### config.mk
export PLATFORM = asap7
export DESIGN_NAME = usb_crc_serializer
export DESIGN_NICKNAME = d
export VERILOG_FILES = /design/src/rtl/usb_crc_serializer.sv
export SDC_FILE = /design/constraint.sdc
export NUM_CORES = 1
export LEC_CHECK = 0
export ABC_CLOCK_PERIOD_IN_PS = 730
export BUFFER_PORTS_ARGS = -buffer_cell BUFx4_ASAP7_75t_R
export CORE_ASPECT_RATIO = 2
export CORE_MARGIN = 1.2
export CORE_UTILIZATION = 40
export CORNER = WC
export DETAILED_ROUTE_END_ITERATION = 8
export GPL_TIMING_DRIVEN = 1
export PLACE_DENSITY_LB_ADDON = 0.2
export SYNTH_ARGS = -nofsm -noshare
export SYNTH_HDL_FRONTEND = slang
export SYNTH_SLANG_ARGS = --single-unit
export TNS_END_PERCENT = 30
### constraint.sdc
# times in ps, capacitances in fF
create_clock -name clk -period 730 [get_ports clk]
set_input_delay 109.5 -clock clk [delete_from_list [all_inputs] [get_ports clk]]
set_output_delay 109.5 -clock clk [all_outputs]
set_load 5 [all_outputs]
### src/rtl/usb_crc_serializer.sv
// USB transmit serializer: payload LSb-first, then inverted CRC5/CRC16 remainder MSb-first.
// Optional build macro USB_CRC_BACK2BACK_EN lets a new packet load during the final CRC bit.
module usb_crc_serializer #(
    parameter int unsigned MAX_BITS = 64,
    parameter int unsigned LEN_W    = $clog2(MAX_BITS + 1)
) (
    input  logic                clk,
    input  logic                rst_b,
    input  logic                pkt_valid,
    output logic                pkt_ready,
    input  logic [MAX_BITS-1:0] pkt_data,
    input  logic [LEN_W-1:0]    pkt_len,
    input  logic                pkt_crc16,
    output logic                bit_out,
    output logic                bit_valid,
    input  logic                bit_ready,
    output logic                bit_last,
    output logic                busy,
    output logic                done
);

    localparam int unsigned IDX_W = $clog2(MAX_BITS);

    typedef enum logic [1:0] {StIdle, StData, StCrc} state_e;

    state_e              state_q, state_d;
    logic [MAX_BITS-1:0] data_q;
    logic [LEN_W-1:0]    len_q;
    logic                mode_q;
    logic [15:0]         crc_q;
    logic [IDX_W-1:0]    idx_q;
    logic [15:0]         sh_q;
    logic [3:0]          cnt_q;
    logic                done_q;

    logic [LEN_W-1:0]    len_in;
    logic                pkt_fire, bit_fire, data_end, crc_last;
    logic [15:0]         crc_nxt;

    function automatic logic [15:0] crc_preset(input logic m16);
        return m16 ? 16'hFFFF : 16'h001F;
    endfunction

    function automatic logic [15:0] crc_step(input logic [15:0] crc, input logic b,
                                             input logic m16);
        logic        fb;
        logic [15:0] nxt;
        if (m16) begin
            fb  = crc[15] ^ b;
            nxt = {crc[14:0], 1'b0} ^ (fb ? 16'h8005 : 16'h0000);
        end else begin
            fb  = crc[4] ^ b;
            nxt = {11'd0, crc[3:0], 1'b0} ^ (fb ? 16'h0005 : 16'h0000);
        end
        return nxt;
    endfunction

    // CRC5 remainder is left-aligned so the shifter always emits bit 15.
    function automatic logic [15:0] crc_align(input logic [15:0] crc, input logic m16);
        logic [15:0] inv;
        inv = ~crc;
        return m16 ? inv : {inv[4:0], 11'd0};
    endfunction

    assign len_in   = (pkt_len > LEN_W'(MAX_BITS)) ? LEN_W'(MAX_BITS) : pkt_len;
    assign pkt_fire = pkt_valid && pkt_ready;
    assign bit_fire = bit_valid && bit_ready;
    assign data_end = (state_q == StData) && (LEN_W'(idx_q) == len_q - LEN_W'(1));
    assign crc_last = (state_q == StCrc) && (cnt_q == 4'd0);
    assign crc_nxt  = crc_step(crc_q, data_q[idx_q], mode_q);
    assign done     = done_q;

    always_ff @(posedge clk or negedge rst_b) begin
        if (!rst_b) begin
            state_q <= StIdle;
        end else begin
            state_q <= state_d;
        end
    end

    always_comb begin
        state_d = state_q;
        unique case (state_q)
            StIdle: begin
                if (pkt_fire) state_d = (len_in != '0) ? StData : StCrc;
            end
            StData: begin
                if (bit_fire && data_end) state_d = StCrc;
            end
            StCrc: begin
                if (bit_fire && crc_last) begin
                    if (pkt_fire) state_d = (len_in != '0) ? StData : StCrc;
                    else          state_d = StIdle;
                end
            end
            default: state_d = StIdle;
        endcase
    end

    always_comb begin
        pkt_ready = 1'b0;
        bit_valid = 1'b0;
        bit_out   = 1'b0;
        bit_last  = 1'b0;
        busy      = 1'b0;
        unique case (state_q)
            StIdle: pkt_ready = 1'b1;
            StData: begin
                bit_valid = 1'b1;
                bit_out   = data_q[idx_q];
                busy      = 1'b1;
            end
            StCrc: begin
                bit_valid = 1'b1;
                bit_out   = sh_q[15];
                bit_last  = (cnt_q == 4'd0);
                busy      = 1'b1;
`ifdef USB_CRC_BACK2BACK_EN
                pkt_ready = (cnt_q == 4'd0) && bit_ready;
`endif
            end
            default: ;
        endcase
    end

    always_ff @(posedge clk or negedge rst_b) begin
        if (!rst_b) begin
            data_q <= '0;
            len_q  <= '0;
            mode_q <= 1'b0;
            crc_q  <= 16'hFFFF;
            idx_q  <= '0;
            sh_q   <= '0;
            cnt_q  <= '0;
            done_q <= 1'b0;
        end else begin
            done_q <= bit_fire && crc_last;
            if (pkt_fire) begin
                data_q <= pkt_data;
                len_q  <= len_in;
                mode_q <= pkt_crc16;
                crc_q  <= crc_preset(pkt_crc16);
                idx_q  <= '0;
                sh_q   <= crc_align(crc_preset(pkt_crc16), pkt_crc16);
                cnt_q  <= pkt_crc16 ? 4'd15 : 4'd4;
            end else if (bit_fire && state_q == StData) begin
                crc_q <= crc_nxt;
                if (data_end) begin
                    sh_q <= crc_align(crc_nxt, mode_q);
                end else begin
                    idx_q <= idx_q + IDX_W'(1);
                end
            end else if (bit_fire && state_q == StCrc) begin
                sh_q  <= {sh_q[14:0], 1'b0};
                cnt_q <= cnt_q - 4'd1;
            end
        end
    end

endmodule

Yosys cells after proc, flatten, opt, wreduce, memory -nomap -nowiden --
Index checks and enable logic that the tools add are counted.
Word-level totals: output and inout bits 6, logic and storage cells 80, register bits after elaboration 117, input port bits 76
Cells by class: add/sub/neg operators 3, reduce and logical (&&, ||, !) cells 19, magnitude comparators 2, muxes and demuxes 32, bitwise logic cells 6, equality and inequality tests 9
Operator list (count):
- 2-to-1 mux 16 bit | 11
- inverter 16 bit | 2
- 2-to-1 mux 6 bit | 3
- 2-to-1 mux 4 bit | 4
- XOR 16 bit | 1
- 2-to-1 mux 2 bit | 5
- logical AND 1 bit | 8
- inequality test 2 bit, second input constant | 4
- equality test 6 x 7 -> 1 bit | 1
- greater-than comparator 7 bit, second input constant | 1
- less-than comparator 6 x 7 -> 1 bit, second input constant | 1
- 2-to-1 mux 7 bit | 1
- nonzero test 7 bit | 1
- subtractor 7 x 1 -> 7 bit, second input constant | 1
- adder 6 x 1 -> 6 bit, second input constant | 1
- binary-select mux 1 bit (select 6 bit) | 1
- case mux 2 bit (3 select lines) | 1
- AND reduction 2 bit | 3
- XOR 5 x 3 -> 5 bit | 1
- logical NOT 4 bit | 1
- 2-to-1 mux 1 bit | 4
- nonzero test 2 bit | 2
- subtractor 4 x 1 -> 4 bit, second input constant | 1
- 2-to-1 mux 3 bit | 1
- other kinds (10) | 11

Longest topological paths before layout --
Gate-level depths: netlist (run 1).
word-level depth 11, gate-level depth with buffers 12, mapped depth without buffers 9

Worst setup path before layout (run 1) --
OpenSTA, ideal clock, no wires.
kind register -> register, from register idx_q[0], to register sh_q[13], cell stages (with the launch flop) 10, clock period less this slack 612.7 ps, path buffers 1, slack 117.3 ps, data required time 695.4 ps, library setup time 34.6 ps, arrival 578.0 ps, path through DFFASRHQNx1 > BUFx2 > OA211x2 > OR3x1 > AO33x2 > OR2x2 > AO221x2 > XOR2x2 > AND4x1 > OA31x2
On the way: word-level cells in the longest chain between the ends 11, elaborated cells between the ends (all ways) 18, those cells by class eq/ne (2); mux (9); bitwise (5); reduce/logical (2)
RTL lines:
- start: declaration | line 31 | logic [IDX_W-1:0] idx_q;
- start signal: assignment | line 151 | idx_q <= idx_q + IDX_W'(1);
- binary-select mux 1 bit (select 6 bit) | line 70 | assign crc_nxt = crc_step(crc_q, data_q[idx_q], mode_q);
- 2-to-1 mux 1 bit (implied by the code) | line 70
- XOR 1 bit, on equally long branches | line 52, 49
- 2-to-1 mux 3 bit / 2-to-1 mux 16 bit (equally long branches) | line 53, 50
- XOR 5 x 3 -> 5 bit / XOR 16 bit (equally long branches) | line 53, 50
- 2-to-1 mux 16 bit | line 48 | if (m16) begin
- inverter 16 bit | line 61 | inv = ~crc;
- 2-to-1 mux 16 bit | line 62 | return m16 ? inv : {inv[4:0], 11'd0};
- 2-to-1 mux 16 bit | line 148 | if (data_end) begin
- 2-to-1 mux 16 bit | line 146 | end else if (bit_fire && state_q == StData) begin
- 2-to-1 mux 16 bit | line 138 | if (pkt_fire) begin
- end signal: assignment | line 144 | sh_q <= crc_align(crc_preset(pkt_crc16), pkt_crc16);
- end signal: assignment | line 149 | sh_q <= crc_align(crc_nxt, mode_q);
- end signal: assignment | line 154 | sh_q <= {sh_q[14:0], 1'b0};
- end: declaration | line 32 | logic [15:0] sh_q;
Several ways; a longest one is shown, not always the timed one. The select of a mux whose other input is x is not followed. A chain may end at the register's enable or synchronous reset.

Final worst setup path (run 1) --
from register idx_q[0], to output bit_out
On the way: word-level cells in the longest chain between the ends 3
RTL lines:
- binary-select mux 1 bit (select 6 bit) | line 110 | bit_out = data_q[idx_q];
- 2-to-1 mux 1 bit (implied by the code) | line 110
- case mux 1 bit (2 select lines) | line 106 | unique case (state_q)
- end: declaration | line 14 | output logic bit_out,
Every way passes these cells. The select of a mux whose other input is x is not followed.

==> results of run 1 <==
[sequential cells by signal, indices dropped and copies added, names as in the netlist]
signal	flops
data_q	64
crc_q	16
sh_q	16
len_q	7
idx_q	6
cnt_q	4
state_q	2
done	1
mode_q	1
[metal layers]
layer  GRT usage [%]  wire, um  vias up
M6                 0         0        0
M5             3.036        67        0
M2             17.67       738     3532
M3             14.32       892      300
M7                 0         0        -
M4             2.495       149       47
M1                 -         -     2344
[cell usage in the layout (no fill, tap or decap), types with 4 or more instances in the layout]
| cell type | n |
|---|---|
| AO222x2 | 5 |
| DFFASRHQNx1 | 117 |
| AO22x1 | 6 |
| AO21x1 | 111 |
| BUFx10 | 18 |
| OR4x1 | 4 |
| AND3x1 | 23 |
| AO221x1 | 15 |
| NOR2x1 | 64 |
| BUFx4 | 81 |
| XOR2x2 | 9 |
| BUFx2 | 17 |
| OAI21x1 | 15 |
| OR3x1 | 15 |
| NAND2x1 | 21 |
| INVx1 | 45 |
| XNOR2x2 | 6 |
| BUFx5 | 4 |
| OA211x2 | 19 |
| AOI22x1 | 5 |
| AND2x2 | 41 |
| BUFx8 | 4 |
| TIEHIx1 | 117 |
| OA21x2 | 5 |
| OR2x2 | 10 |
| AO32x1 | 4 |
[cells by family after synthesis]
| logic type | synth area share (%) |
|---|---|
| AOI/OAI and AO/OA | 23.18 |
| and+or+nand+nor | 18.05 |
| DFF | 49.25 |
| buffers and inverters | 6.217 |
| xor gates and xnor gates | 3.254 |
| other | 0.04857 |
[worst paths after layout]
| kind | to | slack (ps) | depth (start not counted) | startpoint |
|---|---|---|---|---|
| worst max-delay path | bit_out | -34 | 9 | idx_q[0]$_DFFE_PN0P_ |
| worst min-delay path | sh_q[12]$_DFFE_PN0P_ | 22 | 1 | rst_b |
| worst max register to register | sh_q[13]$_DFFE_PN0P_ | 46 | 11 | idx_q[0]$_DFFE_PN0P_ |
| worst min register to register | crc_q[13]$_DFFE_PN1P_ | 87 | 1 | crc_q[13]$_DFFE_PN1P_ |
| max in group asynchronous | data_q[57]$_DFFE_PN0P_ | 502 | 2 | rst_b |
| min in group clk | data_q[28]$_DFFE_PN0P_ | 28 | 2 | pkt_data[28] |
[report_power, final]
part / internal [uW] / switching (uW)
logic: 207 / 175
clock network: 103 / 56.9
registers: 235 / 54.1
total: 545 / 286
[worst max-delay path, delay by kind of cell, from the launching register on]
| family | cells | cell delay [ps] |
|---|---|---|
| compound gates | 4 | 222 |
| buf+inv | 2 | 89 |
| simple gates | 3 | 97 |
| flops | 1 | 118 |
[through the flow]
step           util (%)  hold slack (ps)
6_report          50.26            21.60
4_1_cts           50.18            18.16
3_5_place_dp      47.53            87.67
5_1_grt           50.26            15.31
2_1_floorplan         -            66.66
3_3_place_gp      47.53            86.90
[cell type report]
type,count,area (um2)
inverters,46,2.027
fillers,1186,110.3
tie cells,117,5.118
clock buffers,30,4.855
clock inverters,2,0.1458
multi-input cells,398,40.14
repair buffers,100,10.28
well taps,156,4.549
flip-flops and latches,117,44.35
[repair_timing]
| item | CTS | global route |
|---|---|---|
| gates resized for setup | 11 | 2 |
| endpoints found under the setup margin | 1 | 1 |
| cloned | 2 | 0 |
| setup buffers | 5 | 0 |
| pin swaps | 3 | 8 |
==> results.md, run 1 <==
* Status: finished, violations left
* Failing checks: negative setup slack
* Die width at around 13 um
* Most common cell in the netlist: DFFASRHQNx1
* MaxCap Viol Count at 0
* Drt initial violations at 173
* Post-DR vias/cell at 6.442
* CTS tree: done
* GPL Wtd Cong at 0.5648
* Period utilization at 104.6%
* DR WL/cell at between 1.5 and 2 um
* Ys flop type: DFFASRHQNx1
* Nets at 873
* Slowest CP cell: DFFASRHQNx1
* Yosys reg bits at 117
* Root Driver: BUFx4
* Synthesized area at about 90 um2
* Fin crit period at roughly 760 ps
* CP max stage delay at 118 ps
* Worst-case clock buffer depth at 2
* Clock latency on the worst-skew pair at ~120 ps
* Final setup violation count at 1
* Initial Utilization at 40.61%
* RSZ-0062 raised after global routing: yes
* Core ar. at ~220 um2
* Num rows at approximately 80
* Clock sink count at between 100 and 150
* Largest net degree at the start of global routing at 73
* Drt drc at 0
* Synth cell types at 34
* Share of layout cells above drive strength 1 at 28.89%
* First-pass GRT wire length at around 3000 um
* Endpoints failing hold at 0
* Non-filler cells, final at just under 1,000
* Final worst setup slack at -33.59 ps
* PortBufs at between 80 and 90
* Setup crit start kind: register
* Power density over cell area at roughly 7500 nW/um2
* Cts hold-fix bufs at 0
* Mapped Cells at 608
* Vias in the first global route at ~5,800
* Overall Global Routing Usage at around 7.6%
* Post-synth top cells: 117 x DFFASRHQNx1, 111 x AO21x1, 64 x NOR2x1
* Clk slew on worst S/H paths at between 20 and 25 ps
* Setup TNS at -33.59 ps
* Slew headroom at between 20% and 30%
* Routed WL at 1847 um
* CP Capture Type: primary output
* Fmax at between 1 and 1.5 GHz
* Max Slew Vio Count at 0
* CP Data Required Time at 621 ps
* Post-synth top area share at around half
* Sequential element share of the synthesized area at between 40% and 50%
* Placement Cell Area at 105.4 um2
* Tot Pwr at 831.9 uW
* DR vias at about 6,200
* Max VDD drop at around 0.0031 V
* Crit path cell chain: BUFx10, NAND2x2, OA211x2, OR3x1, AO33x2, OR2x2, AO221x2, AO22x2, BUFx6f
* Post-Syn Area per Cell at ~0.15 um2
* Number of inserted diodes at 0
* Worst Path Arrival at 654 ps
* Pre-Repair DR Iteration Count at 4
* Leak at about 1.0 uW
* CP Class: register to primary output
* H-tree lvl count at 4
* Placed Instances at approximately 900
* Post-route ant nets at 0
* Die area at between 300 and 400 um2
* Setup Skew at between 7 and 8 ps
* CP Max Fanout at 8
* Top cells by area, synth: DFFASRHQNx1 49%, AO21x1 11%, NOR2x1 6.2%
* Layout area overhead at 23.77%
* Die Y at 23.62 um
* Ys async rst share at 100.0%
* Final std cell area, no fill at 111.5 um2
* DPL Wire Length at 1269 um
* Pre-CTS WS at 43.28 ps
* Io pins at between 80 and 90
* Largest area contributor in the netlist: DFFASRHQNx1
* Yosys warning total at 1
* HP Class: input port to async pin
* Actual slew at the worst max-slew pin at roughly 250 ps
* Grt ovf at 0
* Cts bufs inserted at 17
No activity file was read; power rests on OpenSTA's default activity.
==> run 2: changes to the inputs <==
--- a/config.mk
+++ b/config.mk
@@ -7,7 +7,7 @@
 export LEC_CHECK = 0
 export ABC_CLOCK_PERIOD_IN_PS = 730
 export BUFFER_PORTS_ARGS = -buffer_cell BUFx4_ASAP7_75t_R
-export CORE_ASPECT_RATIO = 2
+export CORE_ASPECT_RATIO = 0.5
 export CORE_MARGIN = 1.2
 export CORE_UTILIZATION = 40
 export CORNER = WC
==> run 2 against run 1 <==
  * The run still ends with negative setup slack unresolved
  * Clock-buffer cell count down 5
  * Register-to-register slack improved by 20 ps
  * Sequential cell count is the same
  * Routed wire length up 1.2%
  * Sequential share of layout area grew 1.0 points
  * Critical endpoint unchanged
  * Highest routed layer unchanged
  * Combinational power hardly changed
  * Largest power group unchanged
  * Core utilization fell by 0.21 points
  * Final cell count decreased by 8.2%
==> results.md, run 2 (synthesis gave the netlist of run 1 again) <==
* Top Layer Used: M5
* Regs by FF count: data_q: 64 flops, crc_q: 16 flops, sh_q: 16 flops
* Fmax at 1.349 GHz (+3.0%)
* Layout area overhead at 20.70%
* Slew headroom at 20.23% (-2.7 points)
* Largest register by flop count: data_q
* Largest net degree at the start of global routing at 76 (+4.1%)
* First-pass GRT wire length at 2945 um (-0.27%)
* CP dominant cell by count: BUFx6f
* Power density over cell area at 7625 nW/um2 (+2.2%)
* Endpoints failing hold at 0 (unchanged)
* DR vias at 6,353 (+2.1%)
* Clock sink count at 117 (unchanged)
* Final std cell area, no fill at 108.7 um2 (-2.5%)
* Initial Utilization at 41.47% (+0.86 points)
* Placement Cell Area at 103.3 um2 (-2.0%)
* Routed WL at 1869 um (+1.2%)
* Post-route ant nets at 0 (unchanged)
* Failing checks: negative setup slack
* Die width at 23.62 um (+82%)
* Pre-Repair DR Iteration Count at 4 (unchanged)
* CTS tree: done
* Root Driver: BUFx4
* HP Class: input port to async pin
* CP bufs+invs at 2 (unchanged)
* Setup Skew at 7.254 ps (+0.1282 ps)
* Number of flip-flops under the largest register name at 64 (unchanged)
* Fillers at 1,121 (-5.5%)
* Setup TNS at -11.29 ps (+22.30 ps)
* Die Y at 13.01 um (-45%)
* Tot Pwr at 828.9 uW (-0.36%)
* Cell family with most CP delay: compound AO/OA/AOI/OAI gates
* Share of layout cells above drive strength 1 at 28.73% (-0.16 points)
* Status: finished, violations left
* DPL Wire Length at 1320 um (+4.1%)
* Overall Global Routing Usage at 7.532% (-0.055 points)
* Max VDD drop at 0.002340 V (-25%)
* H-tree lvl count at 4 (unchanged)
* DR WL/cell at 2.107 um (+10%)
* CP Capture Type: primary output
* CP Class: register to primary output
* Worst Path Arrival at 632 ps (-22 ps)
* Leak at 1.036 uW (-1.1%)
* Max Slew Vio Count at 0 (unchanged)
* Clk slew on worst S/H paths at 21 ps (about the same)
* Io pins at 82 (unchanged)
* Wl on M2 at 782 um (+6.0%)
* Drt drc at 0 (unchanged)
* Cts bufs inserted at 17 (unchanged)
* Drt initial violations at 173 (unchanged)
* Period utilization at 101.5% (-3.1 points)
* Final Core Density at 50.05% (-0.21 points)
* Final worst setup slack at -11.29 ps (+22.30 ps)
* Most frequent cells in the layout: 117 x DFFASRHQNx1, 117 x TIEHIx1, 111 x AO21x1
* Wire length on M3 at 850 um (-4.7%)
* CP Data Required Time at 621 ps (about the same)
* Setup crit start kind: register
* Vias in the first global route at 5,987 (+2.4%)
* Fin crit period at 741.3 ps (-22.30 ps)
* Number of inserted diodes at 0 (unchanged)
* M4 wire length at 153 um (+2.7%)
* Core ar. at 217.2 um2 (-2.1%)
* CP max stage delay at 110 ps (-8 ps)
* GPL Wtd Cong at 0.5549 (-1.8%)
* Slowest CP cell: DFFASRHQNx1
* Final setup violation count at 1 (unchanged)
* CP Max Fanout at 7 (-1)
* Worst-case clock buffer depth at 2 (unchanged)
* Nets at 874 (+0.11%)
* Crit path cell chain: BUFx6f, NAND2x1, OA211x2, OR3x1, AO33x2, OR2x2, AO221x2, AO22x2, BUFx6f
* PortBufs at 81 (unchanged)
* Post-DR vias/cell at 7.162 (+11%)
* Num rows at 38 (-51%)
* MaxCap Viol Count at 0 (unchanged)
* Die area at 307.3 um2 (unchanged)
* Actual slew at the worst max-slew pin at 255.3 ps (+8.639 ps)
* Grt ovf at 0 (unchanged)
* RSZ-0062 raised after global routing: yes
* Clock latency on the worst-skew pair at 123 ps (about the same)
==> run 2: cell count changes in the layout (fill, tap and decap cells not counted), sizes merged <==
cell	before	now
BUF	130	126
INV	48	53
==> run 2: through the flow <==
stage               hold WS [ps]  std cells  setup WS [ps]
global route               17.44        887         -37.55
finish                     26.97        887         -11.29
CTS                        5.771        886         -16.82
floorplan                  66.66        724          117.3
detailed placement         89.24        851          59.72
global placement           89.37        851          64.33
==> run 2: cell type report <==
cell class              instances  area (um2)  share of cell area [%]
multi-input cells             398       40.08                   36.87
well taps                      76       2.216                   2.039
clock buffers                  25       4.418                   4.064
repair buffers                101       9.987                   9.187
flip-flops and latches        117       44.35                   40.80
clock inverters                 7      0.5249                  0.4828
inverters                      46       2.012                   1.851
tie cells                     117       5.118                   4.708
==> run 2: repair_timing <==
action | CTS | global route
endpoints found under the hold margin | 0 | 2
pin swaps | 2 | 0
cloned | 1 | 0
gates resized for setup | 8 | 0
hold buffers | 0 | 1
setup buffers | 2 | 0
endpoints found under the setup margin | 1 | 1
==> run 2: power by group <==
part	internal (uW)	switching, uW
logic	203	176
clock network	98.8	60.9
registers	235	54.2
==> run 2: worst paths after layout <==
path | from | end | slack (ps) | depth (start not counted)
hold / removal | rst_b | data_q[24]$_DFFE_PN0P_ | 27 | 2
max in group asynchronous | rst_b | len_q[4]$_DFFE_PN0P_ | 490 | 3
min in group clk | pkt_data[27] | data_q[27]$_DFFE_PN0P_ | 28 | 2
setup reg to reg | idx_q[0]$_DFFE_PN0P_ | sh_q[13]$_DFFE_PN0P_ | 66 | 11
setup / recovery | idx_q[0]$_DFFE_PN0P_ | bit_out | -11 | 9
hold reg to reg | crc_q[9]$_DFFE_PN1P_ | crc_q[9]$_DFFE_PN1P_ | 90 | 1
==> run 2: routing by layer <==
layer	vias up	GRT usage, %
M7	-	0
M6	0	0
M5	0	2.957
M4	87	2.466
M3	359	13.76
M2	3559	18.02
M1	2348	-
==> run 3: changes to the inputs <==
--- a/config.mk
+++ b/config.mk
@@ -12,8 +12,9 @@
 export CORE_UTILIZATION = 40
 export CORNER = WC
 export DETAILED_ROUTE_END_ITERATION = 8
+export GPL_ROUTABILITY_DRIVEN = 0
 export GPL_TIMING_DRIVEN = 1
-export PLACE_DENSITY_LB_ADDON = 0.2
+export PLACE_DENSITY_LB_ADDON = 0.05
 export SYNTH_ARGS = -nofsm -noshare
 export SYNTH_HDL_FRONTEND = slang
 export SYNTH_SLANG_ARGS = --single-unit
==> run 3 against run 2 <==
  * The run still ends with negative setup slack unresolved
  * Core utilization is 0.70 points higher
  * Critical path depth stayed put
  * Die area stayed put
  * Clock-buffer cell count is 5 higher
  * Worst hold slack worse by 10 ps
  * Fmax is 0.36% lower
==> results.md, run 3 (synthesis gave the netlist of run 1 again) <==
* CP Capture Type: primary output
* Largest net degree at the start of global routing at 72 (-5.3%)
* Routed WL at 1928 um (+3.2%)
* Largest register by flop count: data_q
* Actual slew at the worst max-slew pin at 238.2 ps (-17.06 ps)
* Initial Utilization at 41.47% (unchanged)
* CP Class: register to primary output
* Leak at 1.071 uW (+3.4%)
* Critical path launch point: idx_q[0]$_DFFE_PN0P_
* Fin crit period at 743.9 ps (+2.650 ps)
* Drt initial violations at 256 (+48%)
* Io pins at 82 (unchanged)
* DR vias at 6,271 (-1.3%)
* Clk slew on worst S/H paths at 21 ps (about the same)
* CP Data Required Time at 621 ps (about the same)
* Post-route ant nets at 0 (unchanged)
* Nets at 878 (+0.46%)
* DR WL/cell at 2.169 um (+2.9%)
* Grt ovf at 0 (unchanged)
* Number of inserted diodes at 0 (unchanged)
* Cts bufs inserted at 17 (unchanged)
* Period utilization at 101.9% (+0.36 points)
* HP Class: input port to async pin
* Core ar. at 217.2 um2 (unchanged)
* Clock sink count at 117 (unchanged)
* DPL Wire Length at 1344 um (+1.8%)
* Slew headroom at 25.56% (+5.3 points)
* Layout area overhead at 22.39%
* CP Max Fanout at 10 (+3)
* Failing checks: negative setup slack
* Number of flip-flops under the largest register name at 64 (unchanged)
* Fillers at 1,199 (+7.0%)
* Share of layout cells above drive strength 1 at 29.40% (+0.67 points)
* Placement Cell Area at 103.3 um2 (about the same)
* Post-DR vias/cell at 7.054 (-1.5%)
* Drt drc at 0 (unchanged)
* Tot Pwr at 854.2 uW (+3.1%)
* MaxCap Viol Count at 0 (unchanged)
* Max VDD drop at 0.003189 V (+36%)
* Setup Skew at 7.764 ps (+0.5102 ps)
* First-pass GRT wire length at 3060 um (+3.9%)
* Die Y at 13.01 um (unchanged)
* Worst Path Arrival at 634 ps (+3 ps)
* Setup crit start kind: register
* H-tree lvl count at 4 (unchanged)
* Final std cell area, no fill at 110.2 um2 (+1.4%)
* Final setup violation count at 1 (unchanged)
* CTS tree: done
* RSZ-0062 raised after global routing: yes
* Die width at 23.62 um (unchanged)
* Overall Global Routing Usage at 7.948% (+0.42 points)
* Vias in the first global route at 5,992 (+0.084%)
* Root Driver: BUFx4
* Power density over cell area at 7750 nW/um2 (+1.6%)
* Regs by FF count: data_q: 64 flops, crc_q: 16 flops, sh_q: 16 flops
* Worst flop-to-flop path startpoint: idx_q[0]$_DFFE_PN0P_
* Die area at 307.3 um2 (unchanged)
* Num rows at 38 (unchanged)
* Final worst setup slack at -13.94 ps (-2.650 ps)
* Worst hold slack at 16.88 ps (-10.09 ps)
* Clock latency on the worst-skew pair at 124 ps (about the same)
* Most frequent cells in the layout: 117 x DFFASRHQNx1, 117 x TIEHIx1, 111 x AO21x1
* Endpoints failing hold at 0 (unchanged)
* Max Slew Vio Count at 0 (unchanged)
* PortBufs at 81 (unchanged)
* Fmax at 1.344 GHz (-0.36%)
* Status: finished, violations left
* Worst-case clock buffer depth at 2 (unchanged)
* Pre-Repair DR Iteration Count at 4 (unchanged)
* Cts hold-fix bufs at 0 (unchanged)
run 3: changes by cell type in the layout (fill, tap and decap cells not counted), moves of 3 or more:
cell / delta
INVx3: -5
NAND2x2: +3
BUFx2: -3
NAND2x1: -3
BUFx8: +4
run 3: area by class of cell:
cell class,instances,area [um2],share of cell area [%]
sequential,117,44.35,40.24
multi-input combinational,398,40.26,36.52
timing repair buffer,105,10.79,9.788
clock buffer,30,5.453,4.947
tie,117,5.118,4.643
tap,76,2.216,2.011
inverter,46,2.041,1.852
run 3: repair_timing:
item | 4_1_cts | 5_1_grt
setup endpoints to repair | 1 | 1
setup buffers | 7 | 0
pin swaps | 9 | 1
gates cloned | 3 | 0
endpoints found under the hold margin | 0 | 0
gates resized for setup | 21 | 0
run 3: per-layer routing:
| metal | routed length [um] | track usage [%] | vias to the layer above |
|---|---|---|---|
| M1 | - | - | 2354 |
| M2 | 828 | 19.19 | 3554 |
| M3 | 876 | 14.27 | 286 |
| M4 | 136 | 2.654 | 77 |
| M5 | 85 | 3.201 | 0 |
| M6 | 0 | 0 | 0 |
| M7 | 0 | 0 | - |
run 3: final timing paths:
check	endpoint	slack (ps)	cells after the start
min	data_q[57]$_DFFE_PN0P_	17	1
max	bit_out	-14	9
max in group asynchronous	cnt_q[3]$_DFFE_PN0P_	530	2
min reg2reg	crc_q[6]$_DFFE_PN1P_	88	1
min in group clk	data_q[38]$_DFFE_PN0P_	27	2
max reg2reg	sh_q[13]$_DFFE_PN0P_	67	11
run 3: power breakdown:
part           internal [uW]  switching [uW]  total, uW
Clock                    118            57.0        175
Sequential               235            54.8        290
Combinational            210             178        389
Total                    563             290        854
run 3: worst max-delay path: stages, from the launching register on:
cell,delay (ps)
DFFASRHQNx1,94
BUFx3,48
BUFx12f,33
OA211x2,47
OR3x1,46
AO33x2,63
OR2x2,36
AO221x2,64
AO22x2,47
BUFx6f,30
run 3: metrics by stage:
step	worst slack (ps)	instances	util (%)	setup TNS, ps
after floorplan	117.3	724	-	0
after global placement	63.31	850	47.56	0
after detailed placement	62.43	850	47.56	0
after CTS	-11.67	890	50.87	-11.67
after global routing	-33.85	889	50.75	-33.85
final	-13.94	889	50.75	-13.94
